File: config.mk
export PLATFORM = ihp-sg13g2
export DESIGN_NAME = mmio_port_responder
export DESIGN_NICKNAME = d
export VERILOG_FILES = /design/src/rtl/mmio_port_responder.sv
export SDC_FILE = /design/constraint.sdc
export NUM_CORES = 1
export LEC_CHECK = 0
export BUFFER_PORTS_ARGS = -buffer_cell sg13g2_buf_2
export CORE_UTILIZATION = 24
export CTS_CLUSTER_SIZE = 4
export DETAILED_ROUTE_END_ITERATION = 10
export GPL_TIMING_DRIVEN = 1
export SLEW_MARGIN = 20
export SYNTH_ARGS = -nofsm -noshare
export SYNTH_HDL_FRONTEND = slang
export SYNTH_SLANG_ARGS = --single-unit
File: constraint.sdc
create_clock -name clk -period 3.45 [get_ports clk]
set_clock_uncertainty 0.05 [all_clocks]
set_input_delay 0.345 -clock clk [delete_from_list [all_inputs] [get_ports clk]]
set_output_delay 0.345 -clock clk [all_outputs]
set_load 0.02 [all_outputs]
File: src/rtl/mmio_port_responder.sv
// Memory-mapped I/O port responder: PORT_OUT, synchronized PORT_IN, W1C STATUS, optional down-counting TIMER.
// Latency: zero wait states; reads are combinational from registered state, writes commit at the clk edge.
// Backpressure: none; every access completes in the cycle it is presented (no handshake).
//
// Ports: clk/reset (async active-high), Address/WriteData/MemWrite/MemRead/ReadData/Hit processor side,
//        PortIn (async pins), PortOut (output register), Irq (OR of STATUS[1:0]).
// Register window at BASE_ADDR: 0x0 PORT_OUT (RW), 0x4 PORT_IN (RO), 0x8 STATUS (W1C), 0xC TIMER (RW).
// Build option: define MMIO_TIMER_EN to include the TIMER register and STATUS[1] (TIMER_DONE);
//               without it offset 0xC still decodes but reads 0 and ignores writes.
module mmio_port_responder #(
  parameter logic [31:0] BASE_ADDR = 32'hFFFF_0000
) (
  input  logic        clk,
  input  logic        reset,
  input  logic [31:0] Address,
  input  logic [31:0] WriteData,
  input  logic        MemWrite,
  input  logic        MemRead,
  output logic [31:0] ReadData,
  output logic        Hit,
  input  logic [7:0]  PortIn,
  output logic [31:0] PortOut,
  output logic        Irq
);

  localparam logic [1:0] SEL_PORT_OUT = 2'd0;
  localparam logic [1:0] SEL_PORT_IN  = 2'd1;
  localparam logic [1:0] SEL_STATUS   = 2'd2;
  localparam logic [1:0] SEL_TIMER    = 2'd3;

  logic [1:0]  regSel;
  logic        wrEn;
  logic        wrPortOut;
  logic        wrStatus;
  logic [31:0] portOutReg;
  logic [7:0]  s1;
  logic [7:0]  s2;
  logic [7:0]  prev;
  logic [1:0]  status;
  logic [1:0]  statusNext;
  logic        inChangedSet;
  logic        timerDoneSet;
  logic [31:0] timerCount;

  // Word-aligned addresses inside the 16-byte window only.
  assign Hit    = (Address[31:4] == BASE_ADDR[31:4]) && (Address[1:0] == 2'b00);
  assign regSel = Address[3:2];

  assign wrEn      = MemWrite & Hit;
  assign wrPortOut = wrEn && (regSel == SEL_PORT_OUT);
  assign wrStatus  = wrEn && (regSel == SEL_STATUS);

  always_ff @(posedge clk or posedge reset) begin
    if (reset) begin
      portOutReg <= '0;
    end else if (wrPortOut) begin
      portOutReg <= WriteData;
    end
  end

  assign PortOut = portOutReg;

  // Two-flop synchronizer plus a history flop for edge detection.
  always_ff @(posedge clk or posedge reset) begin
    if (reset) begin
      s1   <= '0;
      s2   <= '0;
      prev <= '0;
    end else begin
      s1   <= PortIn;
      s2   <= s1;
      prev <= s2;
    end
  end

  assign inChangedSet = (s2 != prev);

`ifdef MMIO_TIMER_EN
  logic wrTimer;

  assign wrTimer = wrEn && (regSel == SEL_TIMER);

  // A write always wins over the decrement, so a write of 0 stops the count silently.
  always_ff @(posedge clk or posedge reset) begin
    if (reset) begin
      timerCount <= '0;
    end else if (wrTimer) begin
      timerCount <= WriteData;
    end else if (timerCount != 32'd0) begin
      timerCount <= timerCount - 32'd1;
    end
  end

  // Only a decrement from 1 reaches zero "naturally"; a write never flags completion.
  assign timerDoneSet = !wrTimer && (timerCount == 32'd1);
`else
  assign timerCount   = '0;
  assign timerDoneSet = 1'b0;
`endif

  // Set events override a same-edge write-1-to-clear of the same bit.
  always_comb begin
    statusNext = status;
    if (wrStatus) begin
      statusNext = status & ~WriteData[1:0];
    end
    statusNext = statusNext | {timerDoneSet, inChangedSet};
  end

  always_ff @(posedge clk or posedge reset) begin
    if (reset) begin
      status <= '0;
    end else begin
      status <= statusNext;
    end
  end

  assign Irq = |status;

  // Reads return pre-write contents, so a simultaneous read+write sees the old value.
  always_comb begin
    ReadData = '0;
    if (Hit && MemRead) begin
      case (regSel)
        SEL_PORT_OUT: ReadData = portOutReg;
        SEL_PORT_IN:  ReadData = {24'b0, s2};
        SEL_STATUS:   ReadData = {30'b0, status};
        SEL_TIMER:    ReadData = timerCount;
        default:      ReadData = '0;
      endcase
    end
  end

endmodule

==> results of run 1 <==
[layer usage]
metal   vias up  track usage [%]  wire length, µm  part of all wire (%)
Metal5        -                0                0                     0
Metal4        0                0               18                  0.16
Metal3        6             8.73             5090                    46
Metal2      831             12.0             5850                    53
Metal1     1035                -                -                     -
[final timing paths]
path	to	cells after the start	slack, ns	start
max in group asynchronous	PortOut[30]	5	2.38	reset
worst max register to register	status[0]	4	2.54	s2[1]
min in group asynchronous	s1[3]	2	0.23	reset
worst max-delay path	ReadData[26]	9	1.25	Address[15]
worst min register to register	s2[3]	0	0.14	s1[3]
worst min-delay path	s1[3]	1	0.05	PortIn[3]
[power groups by stage]
stage | clock [µW] | sequential, µW | combinational (µW)
after floorplan | 0 | 924 | 18.0
after global placement | 0 | 923 | 52.9
after detailed placement | 0 | 924 | 54.0
after CTS | 570 | 915 | 54.2
after global routing | 610 | 916 | 59.0
final | 555 | 915 | 53.7
[synth_stat cells, types with 2 or more instances]
| cell | count | area (µm²) |
|---|---|---|
| buf_8 | 2 | 47.2 |
| nor4_1 | 2 | 21.8 |
| a21oi_1 | 6 | 54.4 |
| inv_1 | 3 | 16.3 |
| and4_1 | 2 | 29.0 |
| mux2_1 | 32 | 581 |
| nand2_1 | 2 | 14.5 |
| buf_1 | 3 | 21.8 |
| nor4_2 | 2 | 43.5 |
| and3_1 | 3 | 38.1 |
| mux2_2 | 2 | 39.9 |
| dfrbpq_1 | 58 | 2840 |
| a22oi_1 | 2 | 21.7 |
| and2_1 | 25 | 227 |
| xor2_1 | 8 | 116 |
| nand4_1 | 5 | 54.4 |
| buf_16 | 3 | 136 |
| nand3_1 | 2 | 18.1 |
| nor2b_1 | 10 | 90.7 |
| nor2_1 | 13 | 94.3 |
[through the flow]
step | setup slack [ns] | hold WS, ns | std cells | util, % | power [µW]
floorplan | 1.55 | 0.134 | 188 | - | 942
global placement | 1.26 | 0.134 | 337 | 30.8 | 976
detailed placement | 1.15 | 0.134 | 337 | 30.8 | 978
CTS | 1.22 | 0.0340 | 360 | 33.0 | 1540
global route | 1.09 | 0.00830 | 360 | 33.0 | 1580
finish | 1.25 | 0.0546 | 360 | 33.0 | 1520
[cell families after synthesis]
| kind of cell | count (synthesis) | share of synthesized area (%) |
|---|---|---|
| XOR/XNOR | 8 | 2.56 |
| multiplexers | 34 | 13.7 |
| AND/OR/NAND/NOR | 67 | 14.1 |
| buffers and inverters | 12 | 5.08 |
| flip-flops | 58 | 62.6 |
| AO/OA/AOI/OAI | 9 | 1.96 |
[state kept, by name, indices dropped and copies added (netlist names)]
register / count
PortOut: 32
prev: 8
s1: 8
s2: 8
status: 2
[cell type report]
class	instances	area, µm²	share of cell area, %
sequential	58	2840	46.2
multi-input combinational	118	1470	23.8
timing repair buffer	158	1400	22.8
clock buffer	17	392	6.37
clock inverter	6	32.7	0.531
inverter	3	16.3	0.265
==> flow_summary.toml, run 1 <==
[global_routing]
overflow = 0
grt_pass1_wl_mm = 16.1
antenna_found_initial = 0
grtUsageTotal_pct = 5.11
grt_max_degree = 17
grt_pass1_vias = 2117

[timing]
setup-tns-final_ns = 0
fin_crit_ns = 2.20
finalSetupViolations = 0
worstMarginPinSlew_ns = 0.337
slew_headroom_pct = 86.6
rsz0062_at_grt = "false"
period_share_pct = 63.9
drv_slew = 0
fmax_mhz = 454
fanout_violations = 1
hold_viol = 0

[route]
drtPass1Iterations = 4
drtIter0Drc = 52
via_per_inst = 5.20
ant_nets = 0
wirelength_mm = 11.0
routedWlPerCell_um = 30.4
drc = 0
vias = 1872

[pwr]
power.share.combinational_pct = 3.5
powerDensity_mw_per_mm2 = 248
p_seq_share_pct = 60.0
power.switching_uw = 229
leakagePower_uw = 0.819
clockPowerShare_pct = 36.4
switching_share_pct = 15.0
ir_drop_v = 0.00131
internal_power_uw = 1300

[run]
max-cap-violations = 0

[synthesis]
syn-num-nets = 264
postSynthCellCount = 188
syn_avg_cell_area_um2 = 24.1
synth-seq-area-share_pct = 62.6
synthFlopType = "dfrbpq_1"
ys_ff_latch = 58
synth_warnings = 1
syn_area_mm2 = 0.00454
synth_cell_types = 23

[layout]
final_common_cell = "buf_2"
fillers = 1205
final_cell_mix = "141 x buf_2, 58 x dfrbpq_1, 32 x mux2_1, 25 x and2_1, 17 x buf_1"
layout-drive-gt1-share_pct = 45.0
area_delta_synth_final_pct = 35.5
diodes = 0
final_nets = 432
stdcell_area_mm2 = 0.00615

[worst_setup_path]
cp.required_ns = 3.05
crit_type = "input pin to output port"
end_kind = "output port"
slowest_delay_ns = 0.32
crit_slowest_cell = "nor4_2"
critPathTopFamily = "simple AND/OR/NAND/NOR gates"
crit_arrival_ns = 1.81
start_kind = "input pin"
path_buf_inv = 4
crit_path_cell_trace = "buf_2 > nor4_2 > nand4_1 > nor4_2 > and3_1 > buf_1 > buf_1 > and2_1 > buf_2"
path_max_fanout = 8

[clocking]
clockBufferDepth = 2
cts_root_buf = "buf_4"
postCtsSetupBuffers = 0
ctsHtreeMaxLevel = 4
path_clk_slew_ns = 0.03
cts_sinks = 58
cts_tree = "done"
cts_buffers = 17
ctsResizeCount = 0
cts_hold_buf = 0
clk_latency_ns = 0.33

[place]
portBuffers = 141
place_area_mm2 = 0.00573
globalplace.congestion = 0.620
hpwl_mm = 8.92

[die]
num_rows = 36
boundaryPins = 142
start_util_pct = 24.4
die_y_um = 173
taps = 0
fp.dieArea_mm2 = 0.0298
core_area_mm2 = 0.0186
die_x_um = 173

[status]
violations = "max-fanout violations"
status = "complete, but fails checks"

[hold_path]
worstHoldPathType = "input pin to register"
Note: power is estimated with default switching activity, not from simulation.
==> inputs of run 2 (changes only) <==
clock period = 2.1 ns   (was 3.45 ns; I/O delays follow)
==> flow_summary.toml, run 2 (synthesis gave the netlist of run 1 again) <==
[status]
status = "complete, but fails checks"
violations = "max-fanout violations"

[route]
drtIter0Drc = 76
via_per_inst = 5.10
ant_nets = 0
wl_metal3_mm = 5.21
dr_wl_metal4_um = 25
vias = 2028
wl_metal2_mm = 6.50
wirelength_mm = 11.7
routedWlPerCell_um = 29.5
drc = 0
drtPass1Iterations = 4

[global_routing]
antenna_found_initial = 0
grt_max_degree = 17
grt_pass1_wl_mm = 16.4
grtUsageTotal_pct = 5.31
grt_pass1_vias = 2164
overflow = 0

[layout]
area_delta_synth_final_pct = 49.1
fillers = 1173
diodes = 0
layout-drive-gt1-share_pct = 41.5
largest_reg_flops = 32
final_cells = 398
final_common_cell = "buf_2"
final_nets = 470
final_cell_mix = "144 x buf_2, 58 x dfrbpq_1, 37 x dlygate4sd3_1, 32 x mux2_1, 25 x and2_1"

[worst_setup_path]
crit_type = "input pin to output port"
crit_path_cell_trace = "buf_2 > nor4_2 > nand4_1 > nor4_2 > and3_1 > buf_1 > and2_1 > buf_2"
start_kind = "input pin"
crit_slowest_cell = "nor4_2"
slowest_delay_ns = 0.35
cp.required_ns = 1.84
path_max_fanout = 8
end_kind = "output port"
crit_arrival_ns = 1.59

[clocking]
clockBufferDepth = 2
postCtsSetupBuffers = 0
path_clk_slew_ns = 0.03
ctsHtreeMaxLevel = 4
clk_latency_ns = 0.33
cts_sinks = 58
cts_buffers = 17
cts_tree = "done"
ctsResizeCount = 0
cts_root_buf = "buf_4"
cts_hold_buf = 16

[place]
place_inst = 338
portBuffers = 141
post-place-ws_ns = 0.225
hpwl_mm = 9.06
globalplace.congestion = 0.625

[die]
die_x_um = 173
taps = 0
start_util_pct = 24.4
die_y_um = 173
core_area_mm2 = 0.0186
fp.dieArea_mm2 = 0.0298
num_rows = 36
boundaryPins = 142

[pwr]
p_seq_share_pct = 59.1
power.switching_uw = 378
switching_share_pct = 14.8
total_power_uw = 2540
ir_drop_v = 0.00271
powerDensity_mw_per_mm2 = 376
leakagePower_uw = 0.792
internal_power_uw = 2170
clockPowerShare_pct = 35.7
power.share.combinational_pct = 5.2

[run]
max-cap-violations = 0

[timing]
fmax_mhz = 540
hold_viol = 0
slew_headroom_pct = 86.1
finalSetupViolations = 0
fin_ws_ns = 0.247
period_share_pct = 88.2
fin_crit_ns = 1.85
worstMarginPinSlew_ns = 0.349
drv_slew = 0
hold_slack_ns = 0.0292
rsz0062_at_grt = "false"
fanout_violations = 1
setup-tns-final_ns = 0

[hold_path]
worstHoldPathType = "input pin to register"
[run 2: cell types whose count changed in the layout (fill, tap and decap cells not counted), sizes merged]
cell,before,now
dlygate4sd3,0,37
buf,175,176
[run 2: per-layer routing]
layer   part of all wire (%)  track usage, %  up-vias
Metal1                     -               -     1104
Metal2                    55            13.2      920
Metal3                    44            8.55        4
Metal4                  0.21               0        0
Metal5                     0               0        -
[run 2: power groups by stage]
stage / logic (µW) / registers (µW) / clock network (µW)
2_1_floorplan: 29.5 / 1520 / 0
3_3_place_gp: 86.7 / 1520 / 0
3_5_place_dp: 88.9 / 1520 / 0
4_1_cts: 108 / 1500 / 934
5_1_grt: 142 / 1500 / 990
6_report: 131 / 1500 / 909
[run 2: final cells by class]
| class | count | area [µm²] | area share, % |
|---|---|---|---|
| timing repair buffer | 196 | 2020 | 29.8 |
| sequential | 58 | 2840 | 42.0 |
| clock buffer | 17 | 392 | 5.79 |
| multi-input combinational | 118 | 1470 | 21.7 |
| inverter | 3 | 16.3 | 0.241 |
| clock inverter | 6 | 32.7 | 0.483 |
[run 2: worst paths after layout]
kind                       slack (ns)  cells after the start           end          from
max reg2reg                      1.21                      4     status[0]         s2[1]
max                              0.25                      8  ReadData[28]   Address[15]
min                              0.03                      2    PortOut[1]  WriteData[1]
min in group asynchronous        0.20                      2         s2[5]         reset
max in group asynchronous        1.35                      4         s2[7]         reset
min reg2reg                      0.14                      0         s2[2]         s1[2]
[run 2: through the flow]
stage,util [%],cell area (µm²)
floorplan,-,4540
global placement,30.8,5740
detailed placement,30.8,5740
CTS,34.5,6420
global route,36.4,6770
finish,36.4,6770
[run 2: critical path: cells and delay by family]
kind / cells / cell delay, ns
buf+inv: 3 / 0.33
simple gates: 5 / 1.06
==> inputs of run 3 (changes only) <==
clock period = 1.6 ns   (was 2.1 ns; I/O delays follow)
==> flow_summary.toml, run 3 (synthesis gave the netlist of run 1 again) <==
[status]
status = "complete, but fails checks"
violations = "max-fanout violations"

[worst_setup_path]
crit_slowest_cell = "and3_2"
cp.required_ns = 1.39
r2r_cells = 4
slowest_delay_ns = 0.25
crit_path_cell_trace = "buf_2 > and4_1 > nand4_1 > nor4_2 > and3_2 > buf_2 > and2_1 > buf_2"
start_kind = "input pin"
path_max_fanout = 6
crit_type = "input pin to output port"
worstReg2RegStart = "s2[1]"
end_kind = "output port"
cpMostUsedCell = "buf_2"
crit_arrival_ns = 1.32
ff2ff_setup_slack_ns = 0.70
r2r-end = "status[0]"

[route]
vias = 2099
drc = 0
wirelength_mm = 12.0
ant_nets = 0
wl_metal2_mm = 6.58
drtIter0Drc = 96
drtPass1Iterations = 4
wl_metal3_mm = 5.22
via_per_inst = 5.17
dr_wl_metal4_um = 171
routedWlPerCell_um = 29.5

[die]
die_y_um = 173
die_x_um = 173
taps = 0
boundaryPins = 142
fp.dieArea_mm2 = 0.0298
core_area_mm2 = 0.0186
num_rows = 36
start_util_pct = 24.4

[pwr]
clockPowerShare_pct = 35.5
power.share.combinational_pct = 5.4
leakagePower_uw = 0.787
switching_share_pct = 14.8
p_seq_share_pct = 59.0
power.switching_uw = 496
powerDensity_mw_per_mm2 = 480
internal_power_uw = 2850
ir_drop_v = 0.00288

[global_routing]
grt_pass1_wl_mm = 17.4
grtUsageTotal_pct = 5.48
overflow = 0
antenna_found_initial = 0
grt_max_degree = 17
grt_pass1_vias = 2360

[timing]
slew_headroom_pct = 90.6
fin_ws_ns = 0.0745
fmax_mhz = 656
rsz0062_at_grt = "true"
worstMarginPinSlew_ns = 0.235
hold_viol = 0
period_share_pct = 95.3
fin_crit_ns = 1.53
fanout_violations = 1
finalSetupViolations = 0
drv_slew = 0

[layout]
area_delta_synth_final_pct = 53.5
diodes = 0
fin_util_pct = 37.4
layout-drive-gt1-share_pct = 43.3
final_nets = 478
final_common_cell = "buf_2"
final_cell_mix = "145 x buf_2, 58 x dfrbpq_1, 40 x dlygate4sd3_1, 32 x mux2_1, 25 x and2_1"
largest_reg_flops = 32

[hold_path]
holdPathEnd = "status[1]"
worstHoldPathCells = 3
min-delay-start = "Address[3]"
worstHoldPathType = "input pin to register"

[place]
hpwl_mm = 9.18
portBuffers = 141
post-place-ws_ns = 0.0208
globalplace.congestion = 0.614

[clocking]
cts_buffers = 17
cts_tree = "done"
ctsHtreeMaxLevel = 4
path_clk_slew_ns = 0.03
cts_sinks = 58
clockBufferDepth = 2
cts_root_buf = "buf_4"
clk_latency_ns = 0.33

[run]
max-cap-violations = 0
run 3: cell count changes in the layout (fill, tap and decap cells not counted):
cell / previous run / this run
buf_1: 15 / 12
nor2_2: 0 / 2
nor2_1: 13 / 11
and3_1: 3 / 2
dlygate4sd3_1: 37 / 40
buf_4: 1 / 2
buf_8: 16 / 22
and3_2: 0 / 1
buf_2: 144 / 145
run 3: power groups by stage:
| stage | logic, µW | registers, µW | clock network (µW) |
|---|---|---|---|
| 2_1_floorplan | 38.7 | 1990 | 0 |
| 5_1_grt | 196 | 1980 | 1300 |
| 6_report | 182 | 1970 | 1190 |
| 3_3_place_gp | 116 | 1990 | 0 |
| 3_5_place_dp | 121 | 1990 | 0 |
| 4_1_cts | 182 | 1970 | 1220 |
run 3: layout make-up:
class | count | area, µm²
clock buffer | 17 | 392
clock inverter | 6 | 32.7
fill | 1157 | 11600
inverter | 3 | 16.3
multi-input combinational | 118 | 1470
sequential | 58 | 2840
timing repair buffer | 204 | 2210
run 3: critical path: cells and delay by family:
kind,cells,cell delay [ns]
buffers and inverters,3,0.26
AND/OR/NAND/NOR,5,0.89
run 3: routing by layer:
metal / part of all wire (%) / GRT usage (%)
Metal2: 55 / 13.5
Metal5: 0 / 0
Metal3: 44 / 8.86
Metal4: 1.4 / 0.0921
run 3: what timing repair did:
| action | 4_1_cts | 5_1_grt |
|---|---|---|
| setup buffers | 0 | 1 |
| resized for setup | 0 | 8 |
| hold buffers | 40 | 0 |
| endpoints found under the setup margin | 0 | 26 |
| endpoints found under the hold margin | 40 | 0 |
run 3: through the flow:
step	instance area [µm²]	instances	hold WS (ns)	TNS, ns	total power (µW)
2_1_floorplan	4540	188	0.134	0	2030
3_3_place_gp	5850	342	0.135	0	2110
3_5_place_dp	5850	342	0.134	0	2110
4_1_cts	6930	405	0.0220	0	3380
5_1_grt	6970	406	0.00687	-0.0728	3470
6_report	6970	406	0.0351	0	3350
run 3: worst max-delay path by stage:
stage	slack (ns)	cells past startpoint	endpoint	start
global route	-0.02	7	ReadData[11]	Address[19]
finish	0.07	8	ReadData[15]	Address[19]
detailed placement	0.02	8	ReadData[30]	Address[15]
floorplan	0.07	7	ReadData[21]	Address[15]
CTS	0.02	8	ReadData[30]	Address[15]
global placement	0.07	9	ReadData[6]	Address[15]
